`src/rtl/reg_port_sequencer_if.sv`:
```
// Bus bundle between reg_port_sequencer and its neighbours: request, operand,
// writeback and reg_file port signals. RP_IMM_MUX_EN adds the imm field.
interface reg_port_sequencer_if #(
  parameter int DATA_W = 32,
  parameter int ADDR_W = 5
);
  logic              instr_valid;
  logic              instr_ready;
  logic [ADDR_W-1:0] rs1;
  logic [ADDR_W-1:0] rs2;
  logic              use_rs2;
`ifdef RP_IMM_MUX_EN
  logic [DATA_W-1:0] imm;
`endif
  logic              op_valid;
  logic              op_ready;
  logic [DATA_W-1:0] op_a;
  logic [DATA_W-1:0] op_b;
  logic              wb_valid;
  logic              wb_ready;
  logic [ADDR_W-1:0] wb_rd;
  logic [DATA_W-1:0] wb_data;
  logic [ADDR_W-1:0] rf_address;
  logic              rf_write;
  logic [DATA_W-1:0] rf_in;
  logic [DATA_W-1:0] rf_out;
  logic              busy;

`ifdef RP_IMM_MUX_EN
  modport slave (
    input  instr_valid, rs1, rs2, use_rs2, imm, op_ready, wb_valid, wb_rd, wb_data, rf_out,
    output instr_ready, op_valid, op_a, op_b, wb_ready, rf_address, rf_write, rf_in, busy
  );
  modport master (
    output instr_valid, rs1, rs2, use_rs2, imm, op_ready, wb_valid, wb_rd, wb_data, rf_out,
    input  instr_ready, op_valid, op_a, op_b, wb_ready, rf_address, rf_write, rf_in, busy
  );
`else
  modport slave (
    input  instr_valid, rs1, rs2, use_rs2, op_ready, wb_valid, wb_rd, wb_data, rf_out,
    output instr_ready, op_valid, op_a, op_b, wb_ready, rf_address, rf_write, rf_in, busy
  );
  modport master (
    output instr_valid, rs1, rs2, use_rs2, op_ready, wb_valid, wb_rd, wb_data, rf_out,
    input  instr_ready, op_valid, op_a, op_b, wb_ready, rf_address, rf_write, rf_in, busy
  );
`endif
endinterface

```
`src/rtl/reg_port_sequencer.sv`:
```
// Operand-fetch / writeback sequencer in front of a single-port reg_file with
// registered read data. Optional RP_IMM_MUX_EN routes an immediate onto op_b.
module reg_port_sequencer #(
  parameter int DATA_W = 32,
  parameter int ADDR_W = 5
) (
  input  logic                 clk,
  input  logic                 rst_n,
  reg_port_sequencer_if.slave  bus
);

  typedef enum logic [2:0] {
    IDLE, RD_A, RD_B, CAP_A, CAP_B, OUT, WB
  } state_e;

  state_e            state_q, state_d;
  logic [ADDR_W-1:0] rs1_q, rs1_d;
  logic [ADDR_W-1:0] rs2_q, rs2_d;
  logic              use_rs2_q, use_rs2_d;
  logic [DATA_W-1:0] op_a_q, op_a_d;
  logic [DATA_W-1:0] op_b_q, op_b_d;
  logic [ADDR_W-1:0] rf_address_q, rf_address_d;
  logic [DATA_W-1:0] rf_in_q, rf_in_d;
  logic              rf_write_q, rf_write_d;
  logic              instr_ready, wb_ready;
`ifdef RP_IMM_MUX_EN
  logic [DATA_W-1:0] imm_q, imm_d;
`endif

  // rf_* are registered from the next state, so they are valid for the whole
  // RD_A/RD_B/WB cycle and hold their value everywhere else.
  always_comb begin
    // NOTE: every always_comb output gets a default first so no path infers a latch.
    state_d      = state_q;
    rs1_d        = rs1_q;
    rs2_d        = rs2_q;
    use_rs2_d    = use_rs2_q;
    op_a_d       = op_a_q;
    op_b_d       = op_b_q;
    rf_address_d = rf_address_q;
    rf_in_d      = rf_in_q;
    rf_write_d   = 1'b0;
    instr_ready  = 1'b0;
    wb_ready     = 1'b0;
`ifdef RP_IMM_MUX_EN
    imm_d        = imm_q;
`endif

    case (state_q)
      IDLE: begin
        wb_ready    = 1'b1;
        instr_ready = !bus.wb_valid;
        if (bus.wb_valid) begin
          // Writes to x0 are accepted and silently dropped.
          if (bus.wb_rd != '0) begin
            rf_address_d = bus.wb_rd;
            rf_in_d      = bus.wb_data;
            rf_write_d   = 1'b1;
            state_d      = WB;
          end
        end else if (bus.instr_valid) begin
          rs1_d        = bus.rs1;
          rs2_d        = bus.rs2;
          use_rs2_d    = bus.use_rs2;
`ifdef RP_IMM_MUX_EN
          imm_d        = bus.imm;
`endif
          rf_address_d = bus.rs1;
          state_d      = RD_A;
        end
      end
      RD_A: begin
        if (use_rs2_q) begin
          rf_address_d = rs2_q;
          state_d      = RD_B;
        end else begin
          state_d      = CAP_A;
        end
      end
      RD_B: begin
        op_a_d  = (rs1_q == '0) ? '0 : bus.rf_out;
        state_d = CAP_B;
      end
      CAP_A: begin
        op_a_d  = (rs1_q == '0) ? '0 : bus.rf_out;
`ifdef RP_IMM_MUX_EN
        op_b_d  = imm_q;
`else
        op_b_d  = '0;
`endif
        state_d = OUT;
      end
      CAP_B: begin
        op_b_d  = (rs2_q == '0) ? '0 : bus.rf_out;
        state_d = OUT;
      end
      OUT: begin
        if (bus.op_ready) state_d = IDLE;
      end
      WB:      state_d = IDLE;
      default: state_d = IDLE;
    endcase
  end

  // NOTE: sequential state uses non-blocking assignments only.
  always_ff @(posedge clk or negedge rst_n) begin
    if (!rst_n) begin
      state_q      <= IDLE;
      rs1_q        <= '0;
      rs2_q        <= '0;
      use_rs2_q    <= 1'b0;
      op_a_q       <= '0;
      op_b_q       <= '0;
      rf_address_q <= '0;
      rf_in_q      <= '0;
      rf_write_q   <= 1'b0;
`ifdef RP_IMM_MUX_EN
      imm_q        <= '0;
`endif
    end else begin
      state_q      <= state_d;
      rs1_q        <= rs1_d;
      rs2_q        <= rs2_d;
      use_rs2_q    <= use_rs2_d;
      op_a_q       <= op_a_d;
      op_b_q       <= op_b_d;
      rf_address_q <= rf_address_d;
      rf_in_q      <= rf_in_d;
      rf_write_q   <= rf_write_d;
`ifdef RP_IMM_MUX_EN
      imm_q        <= imm_d;
`endif
    end
  end

  assign bus.instr_ready = instr_ready;
  assign bus.wb_ready    = wb_ready;
  assign bus.op_valid    = (state_q == OUT);
  assign bus.op_a        = op_a_q;
  assign bus.op_b        = op_b_q;
  assign bus.rf_address  = rf_address_q;
  assign bus.rf_in       = rf_in_q;
  assign bus.rf_write    = rf_write_q;
  assign bus.busy        = (state_q != IDLE);

endmodule

```
`src/flat_wrapper.sv`:
```
// flat-port wrapper written by rule: the top's interface ports become plain ports
module reg_port_sequencer_flat 
#(
  parameter int DATA_W = 32,
  parameter int ADDR_W = 5
)
  (clk, rst_n, bus_instr_valid, bus_rs1, bus_rs2, bus_use_rs2, bus_op_ready, bus_wb_valid, bus_wb_rd, bus_wb_data, bus_rf_out, bus_instr_ready, bus_op_valid, bus_op_a, bus_op_b, bus_wb_ready, bus_rf_address, bus_rf_write, bus_rf_in, bus_busy);
  reg_port_sequencer_if #(.DATA_W(DATA_W), .ADDR_W(ADDR_W)) bus_i ();
  input  logic clk;
  input  logic rst_n;
  input wire logic [$bits(bus_i.instr_valid)-1:0] bus_instr_valid;
  input wire logic [$bits(bus_i.rs1)-1:0] bus_rs1;
  input wire logic [$bits(bus_i.rs2)-1:0] bus_rs2;
  input wire logic [$bits(bus_i.use_rs2)-1:0] bus_use_rs2;
  input wire logic [$bits(bus_i.op_ready)-1:0] bus_op_ready;
  input wire logic [$bits(bus_i.wb_valid)-1:0] bus_wb_valid;
  input wire logic [$bits(bus_i.wb_rd)-1:0] bus_wb_rd;
  input wire logic [$bits(bus_i.wb_data)-1:0] bus_wb_data;
  input wire logic [$bits(bus_i.rf_out)-1:0] bus_rf_out;
  output wire logic [$bits(bus_i.instr_ready)-1:0] bus_instr_ready;
  output wire logic [$bits(bus_i.op_valid)-1:0] bus_op_valid;
  output wire logic [$bits(bus_i.op_a)-1:0] bus_op_a;
  output wire logic [$bits(bus_i.op_b)-1:0] bus_op_b;
  output wire logic [$bits(bus_i.wb_ready)-1:0] bus_wb_ready;
  output wire logic [$bits(bus_i.rf_address)-1:0] bus_rf_address;
  output wire logic [$bits(bus_i.rf_write)-1:0] bus_rf_write;
  output wire logic [$bits(bus_i.rf_in)-1:0] bus_rf_in;
  output wire logic [$bits(bus_i.busy)-1:0] bus_busy;
  assign bus_i.instr_valid = bus_instr_valid;
  assign bus_i.rs1 = bus_rs1;
  assign bus_i.rs2 = bus_rs2;
  assign bus_i.use_rs2 = bus_use_rs2;
  assign bus_i.op_ready = bus_op_ready;
  assign bus_i.wb_valid = bus_wb_valid;
  assign bus_i.wb_rd = bus_wb_rd;
  assign bus_i.wb_data = bus_wb_data;
  assign bus_i.rf_out = bus_rf_out;
  assign bus_instr_ready = bus_i.instr_ready;
  assign bus_op_valid = bus_i.op_valid;
  assign bus_op_a = bus_i.op_a;
  assign bus_op_b = bus_i.op_b;
  assign bus_wb_ready = bus_i.wb_ready;
  assign bus_rf_address = bus_i.rf_address;
  assign bus_rf_write = bus_i.rf_write;
  assign bus_rf_in = bus_i.rf_in;
  assign bus_busy = bus_i.busy;
  reg_port_sequencer #(.DATA_W(DATA_W), .ADDR_W(ADDR_W)) u_core (.clk(clk), .rst_n(rst_n), .bus(bus_i));
endmodule
```
`config.mk`:
```
export PLATFORM = ihp-sg13g2
export DESIGN_NAME = reg_port_sequencer_flat
export DESIGN_NICKNAME = d
export VERILOG_FILES = /design/src/rtl/reg_port_sequencer_if.sv /design/src/rtl/reg_port_sequencer.sv /design/src/flat_wrapper.sv
export SDC_FILE = /design/constraint.sdc
export NUM_CORES = 1
export LEC_CHECK = 0
export ABC_AREA = 1
export BUFFER_PORTS_ARGS = -buffer_cell sg13g2_buf_2
export CAP_MARGIN = 20
export CORE_ASPECT_RATIO = 1.75
export CORE_UTILIZATION = 54
export CTS_CLUSTER_DIAMETER = 40
export DETAILED_ROUTE_END_ITERATION = 10
export HOLD_SLACK_MARGIN = 0.02
export PLACE_DENSITY = 0.92
export SLEW_MARGIN = 20
export SYNTH_ARGS = -nofsm -noshare
export SYNTH_HDL_FRONTEND = slang
export SYNTH_SLANG_ARGS = --single-unit
```
`constraint.sdc`:
```
create_clock -name clk -period 1.7 [get_ports clk]
set_clock_uncertainty 0.1 [all_clocks]
set_input_delay 0.085 -clock clk [delete_from_list [all_inputs] [get_ports clk]]
set_output_delay 0.085 -clock clk [all_outputs]
set_load 0.03 [all_outputs]
```
# Word level (Yosys, flattened, before mapping)
# Cells that the tools add are included.
[word_totals] inputBits=85 ff_bits=116 out_inout_bits=106 elab_cells=52
[op_classes] reduce_logical=14 n_eq_ne=9 n_bitwise=1 n_mux=19
[op_table] operator="two-way mux 32 bit" n=2
[op_table] operator="case mux 32 bit (2 select lines)" n=1
[op_table] operator="two-way mux 5 bit" n=4
[op_table] operator="case mux 3 bit (5 select lines)" n=1
[op_table] operator="two-way mux 3 bit" n=4
[op_table] operator="logical NOT 5 bit" n=2
[op_table] operator="case mux 5 bit (2 select lines)" n=1
[op_table] operator="AND reduction 3 bit" n=3
[op_table] operator="== test 3 x 2 -> 1 bit (second input constant)" n=2
[op_table] operator="== test 3 bit (second input constant)" n=2
[op_table] operator="two-way mux 1 bit" n=6
[op_table] operator="nonzero test 5 bit" n=1
[op_table] operator="AND reduction 4 bit" n=1
[op_table] operator="nonzero test 2 bit" n=2
[op_table] operator="OR reduction 2 bit" n=2
[op_table] operator="== test 3 x 1 -> 1 bit (second input constant)" n=1
[op_table] operator="logical NOT 3 bit" n=1
[op_table] operator="!= test 3 x 2 -> 1 bit (second input constant)" n=1
[op_table] operator="!= test 3 bit (second input constant)" n=1
[op_table] operator="nonzero test 3 bit" n=1
[op_table] operator="!= test 2 x 1 -> 1 bit (second input constant)" n=1
[op_table] operator="!= test 2 bit (second input constant)" n=1
[op_table] operator="logical NOT 1 bit" n=1
[op_table] operator="inverter 1 bit" n=1

# Logic depth before layout (Yosys ltp)
# Gate-level depths: netlist of run 1.
[depth] ltp_word=4 depth_mapped=7 ltp_nobuf=7

# Least setup slack after synthesis of run 1
# Ideal clock, no wire load.
[synth_path] path_type="register -> register" from="register u_core.state_q[2]" to="register u_core.rs1_q[0]" setup_ns=0.128 path_buffers=1 setup_slack_ns=0.448 arrival_ns=1.024 period_less_slack_ns=1.252 stages_incl_launch_ff=7 required_ns=1.472 path_cell_list="dfrbpq_1 nor2_2 nand2_2 nor2_2 nand2_2 buf_2 o21ai_1"
[synth_between] elab_chain_cells=2
[synth_lines] element="start, declared" line="reg_port_sequencer.sv:16" source="state_e state_q, state_d;"
[synth_lines] element="start signal, assigned" line="reg_port_sequencer.sv:121" source="state_q <= state_d;"
[synth_lines] element="logical NOT 3 bit" line="reg_port_sequencer.sv:49" source="case (state_q)"
[synth_lines] element="AND reduction 3 bit (no line)"
[synth_lines] element="end signal, assigned" line="reg_port_sequencer.sv:122" source="rs1_q <= rs1_d;"
[synth_lines] element="end, declared" line="reg_port_sequencer.sv:17" source="logic [ADDR_W-1:0] rs1_q, rs1_d;"
# No other way between the ends.
# A chain may end at the register's enable or synchronous reset.

# Worst setup path in the final report of run 1
[layout_path] from="register u_core.state_q[0]" to="register u_core.rs1_q[4]"
# Same word-level chain as after synthesis.

==> out/metrics.csv, run 1 <==
stage,metric,value,unit
run_status,status,"finished, violations left",
run_status,violations,fanout limit,
sta,clock.fmax,617,MHz
place,dp_hpwl,17300,um
clocking,htreeDepth,5,
power_and_ir_drop,p_per_area,1030,nW/um^2
sta,drv_fanout,1,
setup_path,worst-path-max-fanout,8,
routing,vias_per_cell,6.63,
setup_path,worstPathCellList,"inv_1, nand2_2, nor2_2, nand2_2, buf_2, nand2_1, o21ai_1, dlygate4sd3_1",
synth,ys_types,18,
sta,whs,0.185,ns
clocking,clk_latency,0.36,ns
power_and_ir_drop,combPwrFrac,0.301,
layout,final_core_util,0.863,
routing,vias,5658,
layout,drive_gt1_frac,0.295,
setup_path,slowest_stage,dlygate4sd3_1,
setup_path,cp.buffers_inverters,3,
synth,syn_area,8940,um^2
floorplan,taps,0,
routing,drc,0,
setup_path,worstSetupStartpointType,register,
power_and_ir_drop,power.switching,4.52,mW
layout,final_nets,928,
synth,ys_warn_count,1,
floorplan,start_util,0.554,
min_path,worst_hold_path_type,in -> reg,
layout,finish.instance_area,13900,um^2
clocking,clk_path_buf_depth,3,
layout,syn2layout_area_growth,55.7,%
sta,worst_pin_slew,0.334,ns
setup_path,crit_top_cell,nand2_2,
floorplan,die_area,27100,um^2
power_and_ir_drop,switching_share,0.316,
setup_path,worstSetupPathType,reg -> reg,
floorplan,die_height,205,um
power_and_ir_drop,p_int,9.77,mW
floorplan,die_w,132,um
floorplan,core,16100,um^2
flow_run,cap_violations,0,
synth,syn_inst,477,
synth,ys_ff_latch,116,
power_and_ir_drop,seqPwrFrac,0.415,
setup_path,crit_path_end_kind,register,
clocking,clock_sinks,116,
sta,finalCritPeriodShare,0.953,
grt,grt_max_degree,17,
grt,antenna_found_initial,0,
setup_path,slowest_delay,0.39,ns
setup_path,path_delay_family,buffers and inverters,
synth,synth_top_area_cell,dfrbpq_1,
synth,synth.avg_cell_area,18.7,um^2
place,place_congestion,0.557,
sta,finalHoldViolCount,0,
grt,grt-ovfl-total,0,
power_and_ir_drop,ir_drop,10.7,mV
sta,report.final.setup_viol,0,
routing,firstDrtPassIters,5,
power_and_ir_drop,leakage,307,nW
synth,syn_nets,562,
floorplan,io_pins,191,
clocking,numCtsBuffers,49,
synth,synth_top_area_frac,0.636,
routing,postRouteAntennaNets,0,
clocking,clockRootBuffer,buf_8,
layout,diodes,0,
grt,grt_pass1_vias,5285,
sta,tns,0,ns
routing,dr.first_iter.drc_count,558,
sta,drv_slew,0,
clocking,cts_tree,done,
synth,ys_seq_area_frac,0.636,
grt,globalRouteTotalUtil,0.160,
sta,slew_headroom,0.867,
sta,post-route-min-period,1.62,ns
power_and_ir_drop,clkPwrFrac,0.284,
synth,synth.area.top_cells,"dfrbpq_1, o21ai_1, nand3_1",
routing,drt_wl_total,32000,um
place,port_buffers,190,
clocking,path_clk_slew,0.03,ns
setup_path,worstPathRequired,1.84,ns
routing,post_drt_wl_per_cell,37.6,um
floorplan,std_cell_rows,44,
grt,grt_pass1_wl,46000,um
sta,grt_setup_unrepaired,false,
setup_path,cp.arrival,1.76,ns
clocking,postCtsSetupBuffers,0,
place,placed_cell_area,10900,um^2
per-stage QoR:
stage | total power [mW] | cells | setup slack [ns]
detailed placement | 9.57 | 703 | 0.360
floorplan | 8.09 | 477 | 0.448
finish | 14.3 | 853 | 0.0797
global placement | 9.41 | 703 | 0.472
CTS | 13.9 | 853 | 0.178
global route | 14.7 | 853 | 0.00972
cells in the mapped netlist (all sizes together):
master,number
inv,80
nand3,73
nor2,13
nand2,47
buf,25
a21oi,3
mux2,38
nor3,4
nor2b,1
nand2b,1
o21ai,76
dfrbpq,116
registers in the layout, summed over array words and instances (netlist names):
name,cells
u_core.bus.op_a,32
u_core.bus.op_b,32
u_core.bus.rf_in,32
u_core.bus.rf_address,5
u_core.rs1_q,5
u_core.rs2_q,5
u_core.state_q,3
u_core.bus.rf_write,1
u_core.use_rs2_q,1
worst min-delay path, cell delays in order:
cell	delay, ns
dlygate4sd3_1	0.36
buf_2	0.08
nand3_1	0.04
o21ai_1	0.04
cells in the final DEF (no fill, tap or decap):
master           n
buf_8           34
buf_1           58
nand2b_1         1
nor2_1          11
nor2_2           2
mux2_2           3
dfrbpq_1       116
buf_2          192
nor3_1           4
dlygate4sd3_1   89
a21oi_1          3
nand3_1         73
o21ai_1         76
nand2_1         43
nor2b_1          1
nand2_2          4
buf_16          16
mux2_1          35
inv_1           91
inv_2            1
area by class of cell:
| type | instances | area, um^2 |
|---|---|---|
| inverters | 80 | 437 |
| clock inverters | 12 | 65.3 |
| repair buffers | 340 | 3640 |
| fillers | 427 | 2210 |
| multi-input cells | 256 | 2590 |
| flip-flops and latches | 116 | 5680 |
| clock buffers | 49 | 1500 |
logic make-up (layout without fill, tap and decap cells):
| kind of cell | count (synthesis) | count (layout) | share of synthesized area |
|---|---|---|---|
| simple gates | 139 | 139 | 0.131 |
| flops | 116 | 116 | 0.636 |
| compound gates | 79 | 79 | 0.0802 |
| mux | 38 | 38 | 0.0778 |
| buf+inv | 105 | 481 | 0.0749 |
power groups by stage:
stage / registers (mW) / logic, mW / clock network, mW
after floorplan: 6.66 / 1.42 / 0
after global placement: 5.78 / 3.62 / 0
after detailed placement: 5.84 / 3.73 / 0
after CTS: 5.87 / 4.05 / 3.95
after global routing: 5.98 / 4.53 / 4.17
final: 5.93 / 4.29 / 4.06
routing by layer:
| layer | wire (um) | vias up | track usage |
|---|---|---|---|
| Metal1 | - | 2405 | - |
| Metal2 | 16500 | 2769 | 0.447 |
| Metal3 | 12000 | 482 | 0.202 |
| Metal4 | 3460 | 2 | 0.0265 |
| Metal5 | 8 | - | 0 |
what timing repair did:
item / 4_1_cts / 5_1_grt
hold endpoints to repair: 120 / 0
hold buffers: 89 / 0
gates resized for setup: 0 / 1
setup endpoints to repair: 0 / 2
path summary, 6_finish.rpt:
path	from	end	slack, ns	depth (start not counted)
min reg2reg	u_core.bus.rf_address[2]$_DFFE_PN0P_	u_core.bus.rf_address[2]$_DFFE_PN0P_	0.18	2
max	u_core.state_q[0]$_DFFE_PN0P_	u_core.rs1_q[4]$_DFFE_PN0P_	0.08	8
min	bus_rf_out[5]	u_core.bus.op_a[5]$_DFFE_PN0P_	0.18	4
max reg2reg	u_core.state_q[0]$_DFFE_PN0P_	u_core.rs1_q[4]$_DFFE_PN0P_	0.08	8
min in group asynchronous	rst_n	u_core.bus.op_b[20]$_DFFE_PN0P_	0.24	2
max in group asynchronous	rst_n	u_core.bus.op_b[13]$_DFFE_PN0P_	0.67	4
Power figures use the tool's default switching activity.
==> inputs of run 2 (changes only) <==
--- a/config.mk
+++ b/config.mk
@@ -6,14 +6,16 @@
 export NUM_CORES = 1
 export LEC_CHECK = 0
 export ABC_AREA = 1
-export BUFFER_PORTS_ARGS = -buffer_cell sg13g2_buf_2
 export CAP_MARGIN = 20
 export CORE_ASPECT_RATIO = 1.75
-export CORE_UTILIZATION = 54
+export CORE_MARGIN = 20
+export CORE_UTILIZATION = 60
 export CTS_CLUSTER_DIAMETER = 40
+export CTS_CLUSTER_SIZE = 7
 export DETAILED_ROUTE_END_ITERATION = 10
+export DONT_BUFFER_PORTS = 1
 export HOLD_SLACK_MARGIN = 0.02
-export PLACE_DENSITY = 0.92
+export PLACE_DENSITY = 0.85
 export SLEW_MARGIN = 20
 export SYNTH_ARGS = -nofsm -noshare
 export SYNTH_HDL_FRONTEND = slang
==> run 2 against run 1 <==
The run ends with hold timing, fanout limit unresolved; worst hold slack got worse by 0.45 ns; count of clock-buffer cells in the layout unchanged; global-route usage shrank 3.8 points; cell area fell by 13%; sequential power grew 18%; wire length shrank 26%; largest cell class unchanged.
==> out/metrics.csv, run 2 (same netlist as run 1, synthesis figures left out) <==
stage,metric,value,unit,change
power_and_ir_drop,clkPwrFrac,0.300,,+0.016
floorplan,die_area,26600,um^2,-1.8%
sta,tns,0,ns,unchanged
setup_path,cp.arrival,1.76,ns,about the same
power_and_ir_drop,switching_share,0.299,,-0.0177
clocking,clk_latency,0.36,ns,about the same
routing,drc,0,,unchanged
routing,vias_per_cell,6.67,,+0.52%
sta,worst_pin_slew,0.340,ns,+0.00573 ns
place,dp_hpwl,14600,um,-16%
setup_path,worstSetupPathType,reg -> reg,,
clocking,holdBufCountCts,90,,+1.1%
layout,drive_gt1_frac,0.107,,-0.188
routing,dr.first_iter.drc_count,361,,-35%
layout,multi_input_area,2590,um^2,+0.28%
sta,slew_headroom,0.864,,-0.00229
power_and_ir_drop,ir_drop,8.16,mV,-24%
layout,syn2layout_area_growth,35.1,%,
setup_path,worstSetupStartpointType,register,,
floorplan,core,14600,um^2,-9.7%
layout,mostFrequentLayoutCells,"dfrbpq_1, inv_1, dlygate4sd3_1",,
grt,antenna_found_initial,0,,unchanged
setup_path,worst-path-max-fanout,7,,-1
clocking,htreeDepth,5,,unchanged
power_and_ir_drop,power.switching,3.92,mW,-13%
place,place_congestion,0.594,,+6.7%
floorplan,start_util,0.614,,+0.0598
sta,finalHoldViolCount,116,,+116
grt,grt-ovfl-total,0,,unchanged
floorplan,taps,0,,unchanged
power_and_ir_drop,leakage,291,nW,-5.3%
layout,diodes,0,,unchanged
sta,finalCritPeriodShare,0.956,,+0.00298
grt,grt_pass1_wl,34400,um,-25%
routing,post_drt_wl_per_cell,36.9,um,-1.8%
floorplan,die_w,132,um,about the same
grt,grt_pass1_vias,4228,,-20%
power_and_ir_drop,p_int,9.21,mW,-5.7%
layout,seq_area,5680,um^2,unchanged
clocking,postCtsSetupBuffers,0,,unchanged
flow_run,cap_violations,0,,unchanged
routing,postRouteAntennaNets,0,,unchanged
sta,grt_setup_unrepaired,false,,
routing,firstDrtPassIters,4,,-1
clocking,cts_tree,done,,
sta,drv_slew,0,,unchanged
clocking,clockRootBuffer,buf_8,,
setup_path,crit_start,u_core.state_q[2]$_DFFE_PN0P_,,
grt,grt_max_degree,117,,+100
grt,globalRouteTotalUtil,0.122,,-0.0381
run_status,status,"finished, violations left",,
layout,final_nets,719,,-23%
sta,whs,-0.269,ns,-0.454 ns
layout,fill_cells,421,,-1.4%
floorplan,die_height,201,um,-1.8%
clocking,clk_path_buf_depth,3,,unchanged
routing,drt_wl_total,23700,um,-26%
sta,report.final.setup_viol,0,,unchanged
power_and_ir_drop,seqPwrFrac,0.532,,+0.117
power_and_ir_drop,power.total,13.1,mW,-8.1%
sta,drv_fanout,1,,unchanged
setup_path,crit_path_end_kind,register,,
clocking,path_clk_slew,0.02,ns,about the same
sta,post-route-min-period,1.63,ns,+0.00506 ns
place,port_buffers,0,,-100%
setup_path,worstPathRequired,1.83,ns,about the same
layout,final_common_cell,dfrbpq_1,,
power_and_ir_drop,combPwrFrac,0.169,,-0.132
setup_path,r2r-start,u_core.state_q[2]$_DFFE_PN0P_,,
sta,clock.fmax,615,MHz,-0.31%
min_path,worst_hold_path_type,in -> async,,
clocking,numCtsBuffers,49,,unchanged
floorplan,io_pins,191,,unchanged
clocking,clock_sinks,116,,unchanged
floorplan,std_cell_rows,42,,-4.5%
run_status,violations,"hold timing, fanout limit",,
routing,vias,4294,,-24%
power_and_ir_drop,p_per_area,1090,nW/um^2,+5.9%
[run 2: cell types whose count changed in the layout (fill, tap and decap cells not counted), sizes merged]
| cell | before | now |
|---|---|---|
| dlygate4sd3 | 89 | 90 |
| buf | 300 | 90 |
[run 2: final cells by class]
class                   instances  share of cell area
repair buffers                131               0.148
multi-input cells             256               0.215
inverters                      80              0.0364
flip-flops and latches        116               0.471
clock buffers                  49               0.125
clock inverters                12             0.00541
[run 2: per-layer routing]
| metal | vias to the layer above | share of wire | track usage | routed length [um] |
|---|---|---|---|---|
| Metal2 | 2096 | 0.52 | 0.328 | 12300 |
| Metal1 | 1986 | - | - | - |
| Metal4 | 2 | 0.066 | 0.0158 | 1570 |
| Metal3 | 210 | 0.42 | 0.170 | 9870 |
| Metal5 | - | 0.000084 | 0 | 2 |
[run 2: power groups by stage]
| stage | logic (mW) | clock network [mW] | registers [mW] |
|---|---|---|---|
| 4_1_cts | 2.09 | 3.91 | 6.96 |
| 5_1_grt | 2.42 | 4.08 | 7.07 |
| 6_report | 2.21 | 3.93 | 6.98 |
| 3_5_place_dp | 1.81 | 0 | 6.97 |
| 2_1_floorplan | 1.42 | 0 | 6.66 |
| 3_3_place_gp | 1.73 | 0 | 6.94 |
[run 2: final timing paths]
| kind | slack [ns] | cells after the start | end |
|---|---|---|---|
| max in group asynchronous | 1.66 | 0 | u_core.bus.op_b[5]$_DFFE_PN0P_ |
| setup / recovery | 0.07 | 8 | u_core.rs1_q[1]$_DFFE_PN0P_ |
| hold reg to reg | 0.24 | 1 | u_core.rs2_q[1]$_DFFE_PN0P_ |
| min in group clk | 0.08 | 3 | u_core.rs2_q[4]$_DFFE_PN0P_ |
| hold / removal | -0.27 | 0 | u_core.rs2_q[2]$_DFFE_PN0P_ |
| setup reg to reg | 0.07 | 8 | u_core.rs1_q[1]$_DFFE_PN0P_ |
[run 2: stage by stage]
stage	cell area (um^2)	hold WS, ns	worst slack [ns]	util	instances
detailed placement	9010	0.0928	0.295	0.619	491
floorplan	8940	0.0820	0.448	-	477
global route	12100	-0.264	0.00394	0.830	644
CTS	12100	-0.246	0.108	0.828	642
finish	12100	-0.269	0.0746	0.830	644
global placement	9010	0.0897	0.393	0.619	491
[run 2: repair_timing]
action,CTS,global route
setup endpoints to repair,0,2
resized for setup,0,3
hold endpoints to repair,231,116
[run 2: critical path, cell delays in order (launching register included)]
cell           delay (ns)
dfrbpq_1             0.20
nor2_2               0.14
nand2_2              0.19
nor2_2               0.10
nand2_2              0.12
buf_1                0.15
nand2_1              0.06
o21ai_1              0.05
dlygate4sd3_1        0.39
==> inputs of run 3 (changes only) <==
--- a/config.mk
+++ b/config.mk
@@ -7,15 +7,17 @@
 export LEC_CHECK = 0
 export ABC_AREA = 1
 export CAP_MARGIN = 20
+export CELL_PAD_IN_SITES_DETAIL_PLACEMENT = 1
+export CELL_PAD_IN_SITES_GLOBAL_PLACEMENT = 1
 export CORE_ASPECT_RATIO = 1.75
 export CORE_MARGIN = 20
-export CORE_UTILIZATION = 60
+export CORE_UTILIZATION = 51
 export CTS_CLUSTER_DIAMETER = 40
 export CTS_CLUSTER_SIZE = 7
 export DETAILED_ROUTE_END_ITERATION = 10
 export DONT_BUFFER_PORTS = 1
 export HOLD_SLACK_MARGIN = 0.02
-export PLACE_DENSITY = 0.85
+export PLACE_DENSITY = 0.91
 export SLEW_MARGIN = 20
 export SYNTH_ARGS = -nofsm -noshare
 export SYNTH_HDL_FRONTEND = slang
==> run 3 against run 2 <==
The run still ends with hold timing, fanout limit unresolved; total power rose by 2.7%; sequential power rose by 0.9%; wire length rose by 22%; setup slack got worse by 0.026 ns; worst hold slack barely moved; final cell count rose by 0.78%; count of clock-buffer cells in the layout did not move; critical path type unchanged; highest routed layer is now Metal4.
==> out/metrics.csv, run 3 (same netlist as run 1, synthesis figures left out) <==
stage,metric,value,unit,change
setup_path,worst-path-max-fanout,7,,unchanged
grt,grt-ovfl-total,0,,unchanged
sta,clock.fmax,606,MHz,-1.5%
floorplan,die_w,140,um,+5.9%
grt,grt_pass1_wl,41400,um,+20%
layout,seq_area,5680,um^2,unchanged
routing,drt_wl_total,29100,um,+22%
power_and_ir_drop,p_per_area,1110,nW/um^2,+2.4%
sta,drv_fanout,1,,unchanged
layout,fill_cells,921,,+120%
routing,dr.first_iter.drc_count,388,,+7.5%
place,dp_hpwl,16400,um,+12%
routing,post_drt_wl_per_cell,44.8,um,+21%
setup_path,crit_path_end_kind,register,,
sta,finalHoldViolCount,116,,unchanged
sta,worst_pin_slew,0.429,ns,+0.0892 ns
routing,vias_per_cell,6.81,,+2.2%
power_and_ir_drop,leakage,353,nW,+21%
clocking,holdBufCountCts,91,,+1.1%
layout,mostFrequentLayoutCells,"dfrbpq_1, dlygate4sd3_1, inv_1",,
floorplan,io_pins,191,,unchanged
min_path,worst_hold_path_type,in -> async,,
sta,tns,0,ns,unchanged
routing,firstDrtPassIters,4,,unchanged
clocking,htreeDepth,5,,unchanged
setup_path,worstSetupPathType,reg -> reg,,
grt,grt_max_degree,117,,unchanged
grt,globalRouteTotalUtil,0.132,,+0.00967
layout,final_nets,724,,+0.70%
power_and_ir_drop,ir_drop,13.1,mV,+60%
floorplan,core,17000,um^2,+17%
layout,multi_input_area,2590,um^2,-0.28%
setup_path,path_delay_family,simple AND/OR/NAND/NOR gates,,
setup_path,slowest_stage,dlygate4sd3_1,,
setup_path,slowest_delay,0.40,ns,about the same
run_status,status,"finished, violations left",,
floorplan,std_cell_rows,45,,+7.1%
place,dp.cells,494,,+0.61%
sta,report.final.setup_viol,0,,unchanged
grt,grt_pass1_vias,4547,,+7.5%
sta,finalCritPeriodShare,0.971,,+0.0150
run_status,violations,"hold timing, fanout limit",,
routing,vias,4422,,+3.0%
layout,finish.instance_area,12100,um^2,+0.32%
floorplan,die_height,215,um,+6.8%
layout,drive_gt1_frac,0.100,,-0.00699
floorplan,start_util,0.526,,-0.0878
clocking,cts_tree,done,,
sta,whs,-0.268,ns,+0.000428 ns
sta,slew_headroom,0.829,,-0.0356
setup_path,r2r-start,u_core.state_q[2]$_DFFE_PN0P_,,
layout,diodes,0,,unchanged
grt,antenna_found_initial,0,,unchanged
routing,drc,0,,unchanged
routing,wirelength_metal2,15200,um,+24%
setup_path,cp.arrival,1.79,ns,+0.03 ns
clocking,clk_path_buf_depth,3,,unchanged
floorplan,taps,0,,unchanged
routing,postRouteAntennaNets,0,,unchanged
clocking,clockRootBuffer,buf_8,,
setup_path,worstSetupStartpointType,register,,
routing,dr_wl_metal3,12200,um,+23%
sta,drv_slew,0,,unchanged
place,port_buffers,0,,unchanged
layout,fin_cells,649,,+0.78%
place,place_congestion,0.595,,+0.19%
layout,final_common_cell,dfrbpq_1,,
clocking,numCtsBuffers,49,,unchanged
layout,syn2layout_area_growth,35.5,%,
setup_path,worstPathRequired,1.84,ns,about the same
place,placed_cell_area,9030,um^2,+0.20%
floorplan,die_area,30100,um^2,+13%
clocking,clock_sinks,116,,unchanged
clocking,clk_latency,0.36,ns,about the same
setup_path,crit_start,u_core.state_q[2]$_DFFE_PN0P_,,
clocking,path_clk_slew,0.03,ns,about the same
setup_path,worstPathCellList,"nor2_2, nand2_2, nor2_2, nand2_2, buf_2, nand2_1, o21ai_1, dlygate4sd3_1",,
flow_run,cap_violations,0,,unchanged
sta,post-route-min-period,1.65,ns,+0.0256 ns
setup_path,cp.buffers_inverters,2,,unchanged
routing,metal4_wirelength,1670,um,+6.3%
-- run 3: cell types whose count changed in the layout (fill, tap and decap cells not counted) --
cell / previous run / this run
buf_1: 34 / 40
buf_4: 2 / 0
nor2_1: 9 / 11
nor2_2: 4 / 2
buf_2: 5 / 4
buf_8: 33 / 34
dlygate4sd3_1: 90 / 91
-- run 3: repair_timing --
action	CTS	global route
setup buffers	0	1
gates resized for setup	0	3
endpoints found under the setup margin	0	13
hold endpoints to repair	231	116
-- run 3: path summary, 6_finish.rpt --
path / to / slack (ns) / cells after the start
worst max-delay path: u_core.rs1_q[2]$_DFFE_PN0P_ / 0.05 / 8
worst min-delay path: u_core.rs2_q[1]$_DFFE_PN0P_ / -0.27 / 0
worst max register to register: u_core.rs1_q[2]$_DFFE_PN0P_ / 0.05 / 8
worst min register to register: u_core.rs2_q[3]$_DFFE_PN0P_ / 0.24 / 1
max in group asynchronous: u_core.bus.op_a[4]$_DFFE_PN0P_ / 1.65 / 0
min in group clk: u_core.bus.rf_address[1]$_DFFE_PN0P_ / 0.08 / 6
-- run 3: area by class of cell --
cell class                 instances  share of cell area
timing repair buffer             136               0.152
inverter                          80              0.0362
clock inverter                    12             0.00539
sequential                       116               0.469
clock buffer                      49               0.124
multi-input combinational        256               0.213
-- run 3: through the flow --
stage | util | hold WS, ns | setup WS, ns | power (mW)
2_1_floorplan | - | 0.0820 | 0.448 | 8.09
3_3_place_gp | 0.532 | 0.0911 | 0.300 | 8.70
3_5_place_dp | 0.532 | 0.0951 | 0.171 | 8.91
4_1_cts | 0.712 | -0.243 | 0.0825 | 13.2
5_1_grt | 0.713 | -0.276 | -0.00385 | 13.9
6_report | 0.713 | -0.268 | 0.0490 | 13.5
-- run 3: power breakdown --
group	total, mW	internal (mW)	switching [mW]
combinational	2.41	1.03	1.38
sequential	7.04	5.39	1.65
clock	4.03	2.81	1.22
-- run 3: metal layers --
layer,share of wire,global-route usage
Metal2,0.52,0.359
Metal3,0.42,0.183
Metal4,0.057,0.0104
Metal5,0,0
